<file path="src/rtl/cpu_bp_pkg.sv">
// Shared branch-predictor definitions: counter encodings, weak-state helpers
// and the sequential fetch increment.
package cpu_bp_pkg;

  localparam int PC_INC = 4;

  localparam logic [1:0] CTR_SNT = 2'b00;
  localparam logic [1:0] CTR_WNT = 2'b01;
  localparam logic [1:0] CTR_WT  = 2'b10;
  localparam logic [1:0] CTR_ST  = 2'b11;

  // Weak taken: MSB set, all lower bits clear.
  function automatic logic [31:0] weak_taken(input int width);
    return 32'(1) << (width - 1);
  endfunction

  // Weak not-taken: MSB clear, all lower bits set.
  function automatic logic [31:0] weak_not_taken(input int width);
    return (32'(1) << (width - 1)) - 32'(1);
  endfunction

endpackage

</file>
<file path="src/rtl/branch_target_buffer_if.sv">
// Fetch-lookup / ID-training bus of the branch target buffer.
interface branch_target_buffer_if #(
  parameter int ADDR_WIDTH = 32,
  parameter int STAT_WIDTH = 16
);
  logic [ADDR_WIDTH-1:0] pc_i;
  logic [ADDR_WIDTH-1:0] next_pc_o;
  logic                  pred_taken_o;
  logic                  upd_valid_i;
  logic [ADDR_WIDTH-1:0] upd_pc_i;
  logic                  upd_taken_i;
  logic [ADDR_WIDTH-1:0] upd_target_i;
  logic                  upd_pred_taken_i;
  logic                  flush_i;
  logic [STAT_WIDTH-1:0] hit_count_o;
  logic [STAT_WIDTH-1:0] mispredict_count_o;

  modport slave (
    input  pc_i, upd_valid_i, upd_pc_i, upd_taken_i, upd_target_i,
           upd_pred_taken_i, flush_i,
    output next_pc_o, pred_taken_o, hit_count_o, mispredict_count_o
  );

  modport master (
    output pc_i, upd_valid_i, upd_pc_i, upd_taken_i, upd_target_i,
           upd_pred_taken_i, flush_i,
    input  next_pc_o, pred_taken_o, hit_count_o, mispredict_count_o
  );
endinterface

</file>
<file path="src/rtl/sat_counter.sv">
// Registered saturating up/down counter with parallel load.
module sat_counter #(
  parameter int               WIDTH   = 2,
  parameter logic [WIDTH-1:0] RST_VAL = '0
) (
  input  logic             clk_i,
  input  logic             rst_i,
  input  logic             inc,
  input  logic             dec,
  input  logic             load,
  input  logic [WIDTH-1:0] load_val,
  output logic [WIDTH-1:0] value
);

  always_ff @(posedge clk_i) begin
    if (rst_i)
      value <= RST_VAL;
    else if (load)
      value <= load_val;
    else if (inc && !dec && value != {WIDTH{1'b1}})
      value <= value + WIDTH'(1);
    else if (dec && !inc && value != {WIDTH{1'b0}})
      value <= value - WIDTH'(1);
  end

endmodule

</file>
<file path="src/rtl/branch_target_buffer.sv">
// Direct-mapped BTB: same-cycle next-PC prediction in IF, registered training
// from ID, saturating hit/mispredict statistics.
module branch_target_buffer
  import cpu_bp_pkg::*;
#(
  parameter int ADDR_WIDTH = 32,
  parameter int ENTRIES    = 16,
  parameter int CTR_WIDTH  = 2,
  parameter int STAT_WIDTH = 16
) (
  input  logic clk_i,
  input  logic rst_i,
  branch_target_buffer_if.slave bus
);

  localparam int IDX_W = $clog2(ENTRIES);
  localparam int TAG_W = ADDR_WIDTH - IDX_W - 2;
  localparam logic [CTR_WIDTH-1:0] CTR_WT_G  = CTR_WIDTH'(weak_taken(CTR_WIDTH));
  localparam logic [CTR_WIDTH-1:0] CTR_WNT_G = CTR_WIDTH'(weak_not_taken(CTR_WIDTH));

  logic [ENTRIES-1:0]                 valid_q;
  logic [ENTRIES-1:0][TAG_W-1:0]      tag_q;
  logic [ENTRIES-1:0][ADDR_WIDTH-1:0] target_q;
  logic [ENTRIES-1:0][CTR_WIDTH-1:0]  ctr_q;

  // Lookup side
  logic [IDX_W-1:0] lk_idx;
  logic [TAG_W-1:0] lk_tag;
  logic             lk_hit;

  assign lk_idx = bus.pc_i[IDX_W+1:2];
  assign lk_tag = bus.pc_i[ADDR_WIDTH-1:IDX_W+2];
  assign lk_hit = valid_q[lk_idx] && (tag_q[lk_idx] == lk_tag);

  assign bus.pred_taken_o = lk_hit && ctr_q[lk_idx][CTR_WIDTH-1];
  assign bus.next_pc_o    = bus.pred_taken_o ? target_q[lk_idx]
                                             : bus.pc_i + ADDR_WIDTH'(PC_INC);

  // Update side; a flush suppresses all training in its cycle.
  logic [IDX_W-1:0] up_idx;
  logic [TAG_W-1:0] up_tag;
  logic             up_hit, up_en, up_alloc, up_inc, up_dec, up_wr_tgt;

  assign up_idx    = bus.upd_pc_i[IDX_W+1:2];
  assign up_tag    = bus.upd_pc_i[ADDR_WIDTH-1:IDX_W+2];
  assign up_hit    = valid_q[up_idx] && (tag_q[up_idx] == up_tag);
  assign up_en     = bus.upd_valid_i && !bus.flush_i;
  assign up_alloc  = up_en && !up_hit && bus.upd_taken_i;
  assign up_inc    = up_en &&  up_hit && bus.upd_taken_i;
  assign up_dec    = up_en &&  up_hit && !bus.upd_taken_i;
  assign up_wr_tgt = up_en && bus.upd_taken_i;

  always_ff @(posedge clk_i) begin
    if (rst_i) begin
      valid_q  <= '0;
      target_q <= '0;
    end else begin
      if (bus.flush_i)
        valid_q <= '0;
      else if (up_alloc)
        valid_q[up_idx] <= 1'b1;
      if (up_wr_tgt)
        target_q[up_idx] <= bus.upd_target_i;
    end
  end

  // Tags are only meaningful behind a valid bit, so they need no reset.
  always_ff @(posedge clk_i) begin
    if (!rst_i && up_alloc)
      tag_q[up_idx] <= up_tag;
  end

  for (genvar e = 0; e < ENTRIES; e++) begin : g_ctr
    logic sel;
    assign sel = (up_idx == IDX_W'(e));

    sat_counter #(.WIDTH(CTR_WIDTH), .RST_VAL(CTR_WNT_G)) u_ctr (
      .clk_i   (clk_i),
      .rst_i   (rst_i),
      .inc     (sel && up_inc),
      .dec     (sel && up_dec),
      .load    (sel && up_alloc),
      .load_val(CTR_WT_G),
      .value   (ctr_q[e])
    );
  end

  sat_counter #(.WIDTH(STAT_WIDTH), .RST_VAL('0)) u_hit_cnt (
    .clk_i   (clk_i),
    .rst_i   (rst_i),
    .inc     (lk_hit),
    .dec     (1'b0),
    .load    (1'b0),
    .load_val('0),
    .value   (bus.hit_count_o)
  );

  sat_counter #(.WIDTH(STAT_WIDTH), .RST_VAL('0)) u_mis_cnt (
    .clk_i   (clk_i),
    .rst_i   (rst_i),
    .inc     (bus.upd_valid_i && (bus.upd_taken_i != bus.upd_pred_taken_i)),
    .dec     (1'b0),
    .load    (1'b0),
    .load_val('0),
    .value   (bus.mispredict_count_o)
  );

endmodule
</file>
<file path="src/flat_wrapper.sv">
// flat-port wrapper written by rule: the top's interface ports become plain ports
module branch_target_buffer_flat import cpu_bp_pkg::*;
#(
  parameter int ADDR_WIDTH = 32,
  parameter int ENTRIES    = 16,
  parameter int CTR_WIDTH  = 2,
  parameter int STAT_WIDTH = 16
)
  (clk_i, rst_i, bus_pc_i, bus_upd_valid_i, bus_upd_pc_i, bus_upd_taken_i, bus_upd_target_i, bus_upd_pred_taken_i, bus_flush_i, bus_next_pc_o, bus_pred_taken_o, bus_hit_count_o, bus_mispredict_count_o);
  branch_target_buffer_if #(.ADDR_WIDTH(ADDR_WIDTH), .STAT_WIDTH(STAT_WIDTH)) bus_i ();
  input  logic clk_i;
  input  logic rst_i;
  input wire logic [$bits(bus_i.pc_i)-1:0] bus_pc_i;
  input wire logic [$bits(bus_i.upd_valid_i)-1:0] bus_upd_valid_i;
  input wire logic [$bits(bus_i.upd_pc_i)-1:0] bus_upd_pc_i;
  input wire logic [$bits(bus_i.upd_taken_i)-1:0] bus_upd_taken_i;
  input wire logic [$bits(bus_i.upd_target_i)-1:0] bus_upd_target_i;
  input wire logic [$bits(bus_i.upd_pred_taken_i)-1:0] bus_upd_pred_taken_i;
  input wire logic [$bits(bus_i.flush_i)-1:0] bus_flush_i;
  output wire logic [$bits(bus_i.next_pc_o)-1:0] bus_next_pc_o;
  output wire logic [$bits(bus_i.pred_taken_o)-1:0] bus_pred_taken_o;
  output wire logic [$bits(bus_i.hit_count_o)-1:0] bus_hit_count_o;
  output wire logic [$bits(bus_i.mispredict_count_o)-1:0] bus_mispredict_count_o;
  assign bus_i.pc_i = bus_pc_i;
  assign bus_i.upd_valid_i = bus_upd_valid_i;
  assign bus_i.upd_pc_i = bus_upd_pc_i;
  assign bus_i.upd_taken_i = bus_upd_taken_i;
  assign bus_i.upd_target_i = bus_upd_target_i;
  assign bus_i.upd_pred_taken_i = bus_upd_pred_taken_i;
  assign bus_i.flush_i = bus_flush_i;
  assign bus_next_pc_o = bus_i.next_pc_o;
  assign bus_pred_taken_o = bus_i.pred_taken_o;
  assign bus_hit_count_o = bus_i.hit_count_o;
  assign bus_mispredict_count_o = bus_i.mispredict_count_o;
  branch_target_buffer #(.ADDR_WIDTH(ADDR_WIDTH), .ENTRIES(ENTRIES), .CTR_WIDTH(CTR_WIDTH), .STAT_WIDTH(STAT_WIDTH)) u_core (.clk_i(clk_i), .rst_i(rst_i), .bus(bus_i));
endmodule
</file>
<file path="config.mk">
export PLATFORM = ihp-sg13g2
export DESIGN_NAME = branch_target_buffer_flat
export DESIGN_NICKNAME = d
export VERILOG_FILES = /design/src/rtl/cpu_bp_pkg.sv /design/src/rtl/branch_target_buffer_if.sv /design/src/rtl/sat_counter.sv /design/src/rtl/branch_target_buffer.sv /design/src/flat_wrapper.sv
export SDC_FILE = /design/constraint.sdc
export NUM_CORES = 2
export LEC_CHECK = 0
export ABC_AREA = 1
export ABC_CLOCK_PERIOD_IN_PS = 4400
export BUFFER_PORTS_ARGS = -buffer_cell sg13g2_buf_2
export CAP_MARGIN = 10
export CORE_UTILIZATION = 25
export DETAILED_ROUTE_END_ITERATION = 8
export GPL_TIMING_DRIVEN = 0
export PLACE_DENSITY = 0.45
export SLEW_MARGIN = 0
export SYNTH_ARGS = -nofsm -noshare
export SYNTH_HDL_FRONTEND = slang
export SYNTH_HIERARCHICAL = 1
export SYNTH_SLANG_ARGS = --single-unit
</file>
<file path="constraint.sdc">
create_clock -name clk_i -period 4.4 [get_ports clk_i]
set_input_delay 0.88 -clock clk_i [delete_from_list [all_inputs] [get_ports clk_i]]
set_output_delay 0.88 -clock clk_i [all_outputs]
set_load 0.02 [all_outputs]
</file>
<file path="ihp-sg13g2_excerpts/config.mk">
# From ihp-sg13g2/config.mk (excerpt)
# The design's config.mk overrides what is set with ?=.
export DONT_USE_CELLS += \
sg13g2_lgcp_1 \
sg13g2_sighold \
sg13g2_slgcp_1 \
sg13g2_dfrbp_2
export IO_PLACER_V ?= Metal2
export IO_PLACER_H ?= Metal3
export MIN_ROUTING_LAYER    ?= Metal2
export MAX_ROUTING_LAYER    ?= Metal5
</file>
<file path="ihp-sg13g2_excerpts/tech.lef">
# From ihp-sg13g2/lef/sg13g2_tech.lef (excerpt)
LAYER Metal1
  TYPE ROUTING ;
  DIRECTION HORIZONTAL ;
  PITCH 0.42 ;
  WIDTH 0.16 ;
END Metal1
LAYER Metal2
  TYPE ROUTING ;
  DIRECTION VERTICAL ;
  PITCH 0.48 ;
  WIDTH 0.20 ;
END Metal2
LAYER Metal3
  TYPE ROUTING ;
  DIRECTION HORIZONTAL ;
  PITCH 0.42 ;
  WIDTH 0.20 ;
END Metal3
LAYER Metal4
  TYPE ROUTING ;
  DIRECTION VERTICAL ;
  PITCH 0.48 ;
  WIDTH 0.20 ;
END Metal4
LAYER Metal5
  TYPE ROUTING ;
  DIRECTION HORIZONTAL ;
  PITCH 0.42 ;
  WIDTH 0.20 ;
END Metal5
# From ihp-sg13g2/lef/sg13g2_stdcell.lef (excerpt)
SITE CoreSite
  CLASS CORE ;
  SIZE 0.48 BY 3.78 ;
END CoreSite
</file>
<file path="ihp-sg13g2_excerpts/setRC.tcl">
# From ihp-sg13g2/setRC.tcl (excerpt)
# Resistance in kohm and capacitance in pF, per um of wire. Final timing uses extracted values instead.
set_layer_rc -layer Metal2 -resistance 2.53519E-03 -capacitance 1.69121E-04
set_layer_rc -layer Metal3 -resistance 1.54329E-03 -capacitance 1.82832E-04
set_layer_rc -layer Metal4 -resistance 6.31424E-04 -capacitance 1.66454E-04
set_layer_rc -layer Metal5 -resistance 6.84051E-04 -capacitance 8.57431E-05
set_wire_rc -signal -resistance 2.07259E-03 -capacitance 1.73072E-04
set_wire_rc -clock -resistance 2.48603E-03 -capacitance 1.44812E-04
</file>
<file path="ihp-sg13g2_excerpts/cells.lib">
/* Excerpt of the cell library that the flow read, with its values unchanged. It holds, for a
   selection of cell families, the type with the most total area after synthesis. Some cells of the
   worst setup path after synthesis are included. Delay tables are given for some arcs of that path,
   cut to the rows and columns near its slews and loads. Further tables are examples, with their
   first few index points only. Other cells, attributes and tables are omitted. */
/* ihp-sg13g2/lib/sg13g2_stdcell_typ_1p20V_25C.lib */
library (sg13g2_stdcell_typ_1p20V_25C) {
  delay_model : table_lookup;
  capacitive_load_unit (1,pf);
  leakage_power_unit : "1pW";
  time_unit : "1ns";
  voltage_unit : "1V";
  nom_temperature : 25;
  nom_voltage : 1.2;
  operating_conditions (sg13g2_stdcell_typ_1p20V_25C) {
    process : 1;
    temperature : 25;
    voltage : 1.2;
  }
  lu_table_template (TIMING_DELAY_7x7ds1) {
    variable_1 : input_net_transition;
    variable_2 : total_output_net_capacitance;
  }
  power_lut_template (passive_POWER_7x1ds1) {
    variable_1 : input_transition_time;
  }
  cell (sg13g2_a21oi_1) {
    area : 9.072;
    cell_leakage_power : 114.477;
    pin (Y) {
      direction : "output";
      function : "!((A1*A2)+B1)";
      timing () {
        related_pin : "A1";
        timing_sense : negative_unate;
        timing_type : combinational;
        cell_rise (TIMING_DELAY_7x7ds1) {
          index_1 ("0.0186, 0.0966");
          index_2 ("0.001, 0.0234, 0.039");
          values ( \
            "0.0469102, 0.178703, 0.268736", \
            "0.0726478, 0.211162, 0.301619" \
          );
        }
      }
    }
    pin (A1) {
      direction : "input";
      capacitance : 0.00301392;
    }
    pin (A2) {
      direction : "input";
      capacitance : 0.00304949;
    }
    pin (B1) {
      direction : "input";
      capacitance : 0.00287829;
    }
  }
  cell (sg13g2_buf_2) {
    area : 9.072;
    pin (X) {
      direction : "output";
      function : "A";
      timing () {
        related_pin : "A";
        timing_sense : positive_unate;
        timing_type : combinational;
        cell_fall (TIMING_DELAY_7x7ds1) {
          index_1 ("0.0186, 0.0966");
          index_2 ("0.001, 0.0468, 0.078");
          values ( \
            "0.0610477, 0.122568, 0.157706", \
            "0.0973287, 0.160149, 0.195372" \
          );
        }
      }
    }
    pin (A) {
      direction : "input";
      capacitance : 0.00261926;
    }
  }
  cell (sg13g2_dfrbpq_1) {
    area : 48.9888;
    cell_leakage_power : 510.516;
    pin (Q) {
      direction : "output";
      function : "IQ";
    }
    pin (CLK) {
      direction : "input";
      capacitance : 0.00276968;
      internal_power () {
        rise_power (passive_POWER_7x1ds1) {
          index_1 ("0.0186, 0.0966, 0.174");
          values ( \
            "0.0110468, 0.0106605, 0.0106869" \
          );
        }
      }
    }
    pin (D) {
      direction : "input";
      capacitance : 0.00141962;
    }
    pin (RESET_B) {
      direction : "input";
      capacitance : 0.00508666;
    }
    ff (IQ,IQN) {
      clear : "RESET_B'";
      clocked_on : "CLK";
      next_state : "D";
    }
  }
  cell (sg13g2_inv_1) {
    area : 5.4432;
    pin (Y) {
      direction : "output";
      function : "!(A)";
      timing () {
        related_pin : "A";
        timing_sense : negative_unate;
        timing_type : combinational;
        cell_fall (TIMING_DELAY_7x7ds1) {
          index_1 ("0.0186, 0.0966, 0.174");
          index_2 ("0.001, 0.0234, 0.039");
          values ( \
            "0.0198838, 0.0721482, 0.106608", \
            "0.0396842, 0.11785, 0.155482", \
            "0.0504068, 0.151895, 0.196172" \
          );
        }
      }
    }
    pin (A) {
      direction : "input";
      capacitance : 0.00286745;
    }
  }
  cell (sg13g2_nand2_1) {
    area : 7.2576;
    cell_leakage_power : 81.2456;
    pin (Y) {
      direction : "output";
      function : "!(A*B)";
    }
    pin (A) {
      direction : "input";
      capacitance : 0.00288593;
    }
    pin (B) {
      direction : "input";
      capacitance : 0.00297812;
    }
  }
  cell (sg13g2_nand2_2) {
    area : 10.8864;
    pin (Y) {
      direction : "output";
      function : "!(A*B)";
      timing () {
        related_pin : "B";
        timing_sense : negative_unate;
        timing_type : combinational;
        cell_rise (TIMING_DELAY_7x7ds1) {
          index_1 ("0.0186, 0.0966, 0.174");
          index_2 ("0.001, 0.0468");
          values ( \
            "0.0246127, 0.0903247", \
            "0.0487727, 0.133504", \
            "0.0611994, 0.168046" \
          );
        }
      }
    }
    pin (A) {
      direction : "input";
      capacitance : 0.00559162;
    }
    pin (B) {
      direction : "input";
      capacitance : 0.00571313;
    }
  }
  cell (sg13g2_nand2b_1) {
    area : 9.072;
    pin (Y) {
      direction : "output";
      function : "!(!A_N*B)";
      timing () {
        related_pin : "A_N";
        timing_sense : positive_unate;
        timing_type : combinational;
        cell_rise (TIMING_DELAY_7x7ds1) {
          index_1 ("0.0186, 0.0966, 0.174");
          index_2 ("0.001, 0.0234");
          values ( \
            "0.0520899, 0.117563", \
            "0.0854411, 0.151485", \
            "0.106475, 0.173123" \
          );
        }
      }
    }
    pin (A_N) {
      direction : "input";
      capacitance : 0.00224218;
    }
    pin (B) {
      direction : "input";
      capacitance : 0.00302537;
    }
  }
  cell (sg13g2_nand4_1) {
    area : 10.8864;
    pin (Y) {
      direction : "output";
      function : "!(A*B*C*D)";
      timing () {
        related_pin : "B";
        timing_sense : negative_unate;
        timing_type : combinational;
        cell_fall (TIMING_DELAY_7x7ds1) {
          index_1 ("0.0186, 0.0966, 0.174");
          index_2 ("0.001, 0.0234, 0.039");
          values ( \
            "0.0712232, 0.249198, 0.371532", \
            "0.0971045, 0.281225, 0.404159", \
            "0.115536, 0.311595, 0.435433" \
          );
        }
      }
    }
    pin (A) {
      direction : "input";
      capacitance : 0.00287103;
    }
    pin (B) {
      direction : "input";
      capacitance : 0.00301034;
    }
    pin (C) {
      direction : "input";
      capacitance : 0.00302907;
    }
    pin (D) {
      direction : "input";
      capacitance : 0.00299934;
    }
  }
  cell (sg13g2_o21ai_1) {
    area : 9.072;
    cell_leakage_power : 126.64;
    pin (Y) {
      direction : "output";
      function : "!((A1+A2)*B1)";
    }
    pin (A1) {
      direction : "input";
      capacitance : 0.00337155;
    }
    pin (A2) {
      direction : "input";
      capacitance : 0.0033406;
    }
    pin (B1) {
      direction : "input";
      capacitance : 0.00320963;
    }
  }
}
</file>
Cells and area after synthesis, for the excerpt's cell types
{"cell": "dfrbpq_1", "n": 1008, "total_area_um2": 49380.7}
{"cell": "nand2_1", "n": 1364, "total_area_um2": 9899.4}
{"cell": "a21oi_1", "n": 844, "total_area_um2": 7656.8}
{"cell": "o21ai_1", "n": 819, "total_area_um2": 7430.0}
{"cell": "inv_1", "n": 692, "total_area_um2": 3766.7}
{"cell": "nand2b_1", "n": 172, "total_area_um2": 1560.4}
{"cell": "buf_2", "n": 133, "total_area_um2": 1206.6}
{"cell": "nand2_2", "n": 52, "total_area_um2": 566.1}
{"cell": "nand4_1", "n": 29, "total_area_um2": 315.7}
{"cell": "types not in the excerpt (29)", "n": 2426, "total_area_um2": 23467.6}
{"cell": "all cells", "n": 7539, "total_area_um2": 105249.8}

Slew, load and delay along the worst setup path after synthesis
No wires, ideal clock.
{"block": "synth_path_start", "kind": "input -> register", "port_arrival_ns": 0.8800}
{"cell": "buf_2", "arc": "A->X", "edges": "fall->fall", "in_slew_ns": 0.0000, "output_load_pF": 0.0133, "cell_delay_ns": 0.0689, "t_out_ns": 0.9489}
{"cell": "nand2_2", "arc": "B->Y", "edges": "fall->rise", "in_slew_ns": 0.0331, "output_load_pF": 0.0084, "cell_delay_ns": 0.0403, "t_out_ns": 0.9892}
{"cell": "buf_2", "arc": "A->X", "edges": "rise->rise", "in_slew_ns": 0.0330, "output_load_pF": 0.0319, "cell_delay_ns": 0.1105, "t_out_ns": 1.0997}
{"cell": "inv_1", "arc": "A->Y", "edges": "rise->fall", "in_slew_ns": 0.0754, "output_load_pF": 0.0036, "cell_delay_ns": 0.0424, "t_out_ns": 1.1421}
{"cell": "buf_4", "arc": "A->X", "edges": "fall->fall", "in_slew_ns": 0.0284, "output_load_pF": 0.0233, "cell_delay_ns": 0.0826, "t_out_ns": 1.2247}
{"cell": "buf_2", "arc": "A->X", "edges": "fall->fall", "in_slew_ns": 0.0329, "output_load_pF": 0.0286, "cell_delay_ns": 0.1050, "t_out_ns": 1.3297}
{"cell": "buf_2", "arc": "A->X", "edges": "fall->fall", "in_slew_ns": 0.0560, "output_load_pF": 0.0291, "cell_delay_ns": 0.1165, "t_out_ns": 1.4462}
{"cell": "a221oi_1", "arc": "B2->Y", "edges": "fall->rise", "in_slew_ns": 0.0570, "output_load_pF": 0.0030, "cell_delay_ns": 0.1394, "t_out_ns": 1.5856}
{"cell": "a21oi_1", "arc": "A1->Y", "edges": "rise->fall", "in_slew_ns": 0.1087, "output_load_pF": 0.0029, "cell_delay_ns": 0.0809, "t_out_ns": 1.6664}
{"cell": "nand2b_1", "arc": "B->Y", "edges": "fall->rise", "in_slew_ns": 0.0534, "output_load_pF": 0.0052, "cell_delay_ns": 0.0513, "t_out_ns": 1.7178}
{"cell": "nand2b_1", "arc": "A_N->Y", "edges": "rise->rise", "in_slew_ns": 0.0422, "output_load_pF": 0.0062, "cell_delay_ns": 0.0774, "t_out_ns": 1.7952}
{"cell": "nand4_1", "arc": "B->Y", "edges": "rise->fall", "in_slew_ns": 0.0397, "output_load_pF": 0.0030, "cell_delay_ns": 0.0944, "t_out_ns": 1.8896}
{"cell": "(+13 left out)"}
{"cell": "nand2_1", "arc": "A->Y", "edges": "rise->fall", "in_slew_ns": 0.0524, "output_load_pF": 0.0055, "cell_delay_ns": 0.0605, "t_out_ns": 3.1232}
{"cell": "nand2_2", "arc": "A->Y", "edges": "fall->rise", "in_slew_ns": 0.0492, "output_load_pF": 0.0108, "cell_delay_ns": 0.0439, "t_out_ns": 3.1671}
{"cell": "nand2_2", "arc": "A->Y", "edges": "rise->fall", "in_slew_ns": 0.0440, "output_load_pF": 0.0055, "cell_delay_ns": 0.0451, "t_out_ns": 3.2122}
{"cell": "nand2_2", "arc": "A->Y", "edges": "fall->rise", "in_slew_ns": 0.0337, "output_load_pF": 0.0108, "cell_delay_ns": 0.0392, "t_out_ns": 3.2514}
{"cell": "nand2_2", "arc": "A->Y", "edges": "rise->fall", "in_slew_ns": 0.0442, "output_load_pF": 0.0055, "cell_delay_ns": 0.0452, "t_out_ns": 3.2966}
{"cell": "nand2_2", "arc": "A->Y", "edges": "fall->rise", "in_slew_ns": 0.0337, "output_load_pF": 0.0080, "cell_delay_ns": 0.0349, "t_out_ns": 3.3315}
{"cell": "nand3_1", "arc": "A->Y", "edges": "rise->fall", "in_slew_ns": 0.0393, "output_load_pF": 0.0057, "cell_delay_ns": 0.0799, "t_out_ns": 3.4114}
{"cell": "nand2_1", "arc": "A->Y", "edges": "fall->rise", "in_slew_ns": 0.0796, "output_load_pF": 0.0029, "cell_delay_ns": 0.0461, "t_out_ns": 3.4575}
{"cell": "nand2_1", "arc": "A->Y", "edges": "rise->fall", "in_slew_ns": 0.0362, "output_load_pF": 0.0028, "cell_delay_ns": 0.0434, "t_out_ns": 3.5008}
{"cell": "nand3_1", "arc": "A->Y", "edges": "fall->rise", "in_slew_ns": 0.0323, "output_load_pF": 0.0029, "cell_delay_ns": 0.0355, "t_out_ns": 3.5364}
{"cell": "nand2_1", "arc": "A->Y", "edges": "rise->fall", "in_slew_ns": 0.0370, "output_load_pF": 0.0030, "cell_delay_ns": 0.0445, "t_out_ns": 3.5809}
{"cell": "a21oi_1", "arc": "A1->Y", "edges": "fall->rise", "in_slew_ns": 0.0349, "output_load_pF": 0.0014, "cell_delay_ns": 0.0547, "t_out_ns": 3.6356}
{"block": "synth_capture", "arrival_ns": 3.6356, "required_time_ns": 4.2739, "slack_ns": 0.6382}

==> summary.txt <==
Outcome
  • Status: finished, violations left
  • Failing checks: fanout limit, setup timing

Synthesis
  • Synth Area per Inst: 14.0 um^2
  • Distinct cell type count after synthesis: 38
  • Sequential area share after synthesis: 46.9%
  • Yosys warns: 22
  • Flop and latch count out of synthesis: 1008
  • Synth Cell Area: 0.105 mm^2
  • Mapped Cells: 7539

Critical path
  • Setup CP Type: in2out
  • Crit path launch: bus_pc_i[2]
  • FF-to-FF Start: u_core/tag_q[371]
  • CP endpoint kind: output port
  • Worst EP arrival: 3.98 ns
  • Setup crit start kind: primary input
  • Max FO, Critical Path: 8
  • Worst EP required: 3.52 ns

Finish
  • Design Area, Final: 0.134 mm^2
  • # nets final: 9766
  • Fillers: 28.0k
  • Share of cells above drive strength 1: 11.8%
  • Layout area overhead: 27.7%

STA
  • Hold slack: 0.286 ns
  • Final hold vios: 0
  • Final Setup Violations: 61
  • Clock skew: 0.0344 ns
  • Setup ws final: -0.461 ns
  • Tmin final: 4.86 ns
  • Worst-Margin Slew: 0.893 ns
  • Slew Limit Fails: 0
  • Max-fanout violation count: 4
  • Highest Clock Rate: 206 MHz
  • Relative slew slack: 64.4%
  • RSZ-0062 raised after global routing: yes
  • Final worst-path cycle share: 110%
  • Total negative setup slack: -8.98 ns

Routing
  • Via density per instance: 6.82
  • Remaining DRCs: 0
  • Post-DR wirelength/cell: 51.5 um
  • Metal3 wire len: 223 mm
  • Metal4 wire length: 56.6 mm
  • Wire length on Metal2: 210 mm
  • Via count: 66.0k
  • Total wire length: 499 mm
  • DR iter-0 viols: 7996
  • TritonRoute pass-1 iters: 6
  • Post-DRT Antenna Nets: 0

Floorplan
  • Row Count: 171
  • Chip height: 684 um
  • Die area: 0.468 mm^2
  • Num tapcells: 0
  • Placeable Area: 0.419 mm^2
  • DIE WIDTH: 684 um
  • Initial Utilization: 25.1%
  • Io pins: 167

Hold path
  • Hold path start: u_core/target_q[305]
  • Worst min path class: reg2reg

GRT
  • Vias in the first global route: 60.6k
  • Grt total ovfl: 0
  • Largest net degree at the start of global routing: 17
  • Antenna violations before repair: 40
  • GR Util All Layers: 13.3%
  • Global-route wire length before repair: 643 mm

Clock network
  • TritonCTS buffer count: 176
  • Root Buffer: buf_16
  • Reg clk slew, reported paths: 0.02 ns
  • Clock buffer depth: 4
  • CTS tree: done
  • Hold_buf cts: 0
  • Max H-tree Level: 5
  • Clk Latency, worst-skew pair: 0.45 ns
  • CTS Sinks: 1008

Placed design
  • Post-DP Area: 0.118 mm^2
  • GP Congestion: 0.691
  • Port bufs: 87
  • DP HPWL: 406 mm

Pwr
  • Leakage: 18.5 uW
  • Worst VDD drop: 0.0112 V
  • PD cells: 186 mW/mm^2

Flow run
  • Max Cap Viol: 0
cell families after synthesis:
family	Yosys count	synth area share, %
xor+xnor	61	0.841
buf+inv	1443	9.77
compound gates	2191	20.2
mux	6	0.103
other cells	20	0.138
flops	1008	46.9
simple gates	2810	22.0
registers in the layout, summed over array words and instances (netlist names):
name                      count
u_core/g_ctr.u_ctr/value     32
u_core/tag_q                416
u_core/target_q             512
u_core/u_hit_cnt/value       16
u_core/u_mis_cnt/value       16
u_core/valid_q               16
stage by stage:
step / total power [uW] / cells / setup slack [ns] / util (%)
5_1_grt: 25500 / 9680 / -0.543 / 32.1
2_1_floorplan: 14300 / 8599 / 0.638 / -
6_report: 25000 / 9684 / -0.461 / 32.1
3_5_place_dp: 15500 / 9314 / -3.26 / 28.2
4_1_cts: 24800 / 9623 / -0.420 / 31.7
3_3_place_gp: 15300 / 8686 / -2.08 / 27.1
synthesized netlist by cell type (all sizes together):
cell type | n | share of area [%]
nand2 | 1416 | 9.9
o21ai | 819 | 7.1
dfrbpq | 1008 | 47
xnor2 | 53 | 0.73
a22oi | 381 | 3.9
and3 | 7 | 0.084
and2 | 25 | 0.22
mux2 | 6 | 0.10
nor2 | 318 | 2.5
nand3b | 6 | 0.072
tielo | 1 | 0.0069
nor2b | 47 | 0.42
or2 | 2 | 0.017
tiehi | 19 | 0.13
a21o | 43 | 0.52
nand3 | 703 | 6.1
xor2 | 8 | 0.11
a221oi | 101 | 1.4
inv | 711 | 3.8
nor3 | 42 | 0.39
buf | 732 | 6.0
a21oi | 847 | 7.3
nand2b | 190 | 1.7
nand4 | 29 | 0.30
nor4 | 25 | 0.26
per-layer routing:
| metal | part of all wire (%) | vias up | global-route usage, % |
|---|---|---|---|
| Metal5 | 1.9 | - | 0.497 |
| Metal4 | 11 | 577 | 2.02 |
| Metal3 | 45 | 4909 | 22.2 |
| Metal2 | 42 | 31200 | 29.0 |
| Metal1 | - | 29300 | - |
cell usage in the layout (no fill, tap or decap), drive strengths merged:
| cell type | instances |
|---|---|
| nor3 | 42 |
| a22oi | 381 |
| o21ai | 819 |
| nand3b | 6 |
| tiehi | 1024 |
| nand2b | 190 |
| xor2 | 8 |
| nor4 | 25 |
| nand4 | 29 |
| nand3 | 703 |
| antennanp | 18 |
| nor2 | 318 |
| a221oi | 101 |
| or2 | 2 |
| and3 | 7 |
| dfrbpq | 1008 |
| buf | 1797 |
| a21o | 43 |
| xnor2 | 53 |
| a21oi | 847 |
| tielo | 56 |
| inv | 713 |
| mux2 | 6 |
| nand2 | 1416 |
| and2 | 25 |
| nor2b | 47 |
worst max-delay path: stages:
cell and delay (ns):
buf_16 0.06, buf_16 0.07, buf_16 0.08, inv_4 0.03, buf_8 0.08, buf_16 0.09
buf_8 0.11, buf_8 0.11, nand2b_1 0.05, nand3_1 0.09, a22oi_1 0.28, nand2b_2 0.16
xnor2_1 0.19, nand3_1 0.14, nor4_2 0.19, nor2b_2 0.16, nand3_1 0.11, buf_8 0.12
buf_16 0.08, buf_16 0.07, buf_16 0.07, buf_8 0.07, o21ai_1 0.43, buf_2 0.23
power breakdown:
group	internal [uW]	switching [uW]
combinational	842	1790
clock	5900	3290
sequential	12900	270
total	19600	5350
area by class of cell:
type	instances	area, um^2	area share (%)
Inverter	711	4060	3.02
Timing Repair Buffer	891	10800	8.05
Antenna cell	18	98.0	0.0729
Multi-Input combinational cell	5068	45900	34.2
Sequential cell	1008	49400	36.7
Clock inverter	2	10.9	0.00810
Clock buffer	178	8070	6.01
Tie cell	1080	7840	5.83
Buffer	728	8210	6.11
worst paths after layout:
| kind | to | slack (ns) | cells after the start |
|---|---|---|---|
| min | u_core/target_q[305] | 0.29 | 2 |
| max reg2reg | u_core/tag_q[176] | 0.84 | 19 |
| min reg2reg | u_core/target_q[305] | 0.29 | 2 |
| max | bus_next_pc_o[25] | -0.46 | 24 |
timing repair:
action                     4_1_cts  5_1_grt
pin swaps                      116       79
gates cloned                     0        0
setup buffers                  152       63
resized for setup              830      168
setup endpoints to repair      511      125
Power figures use the tool's default switching activity.
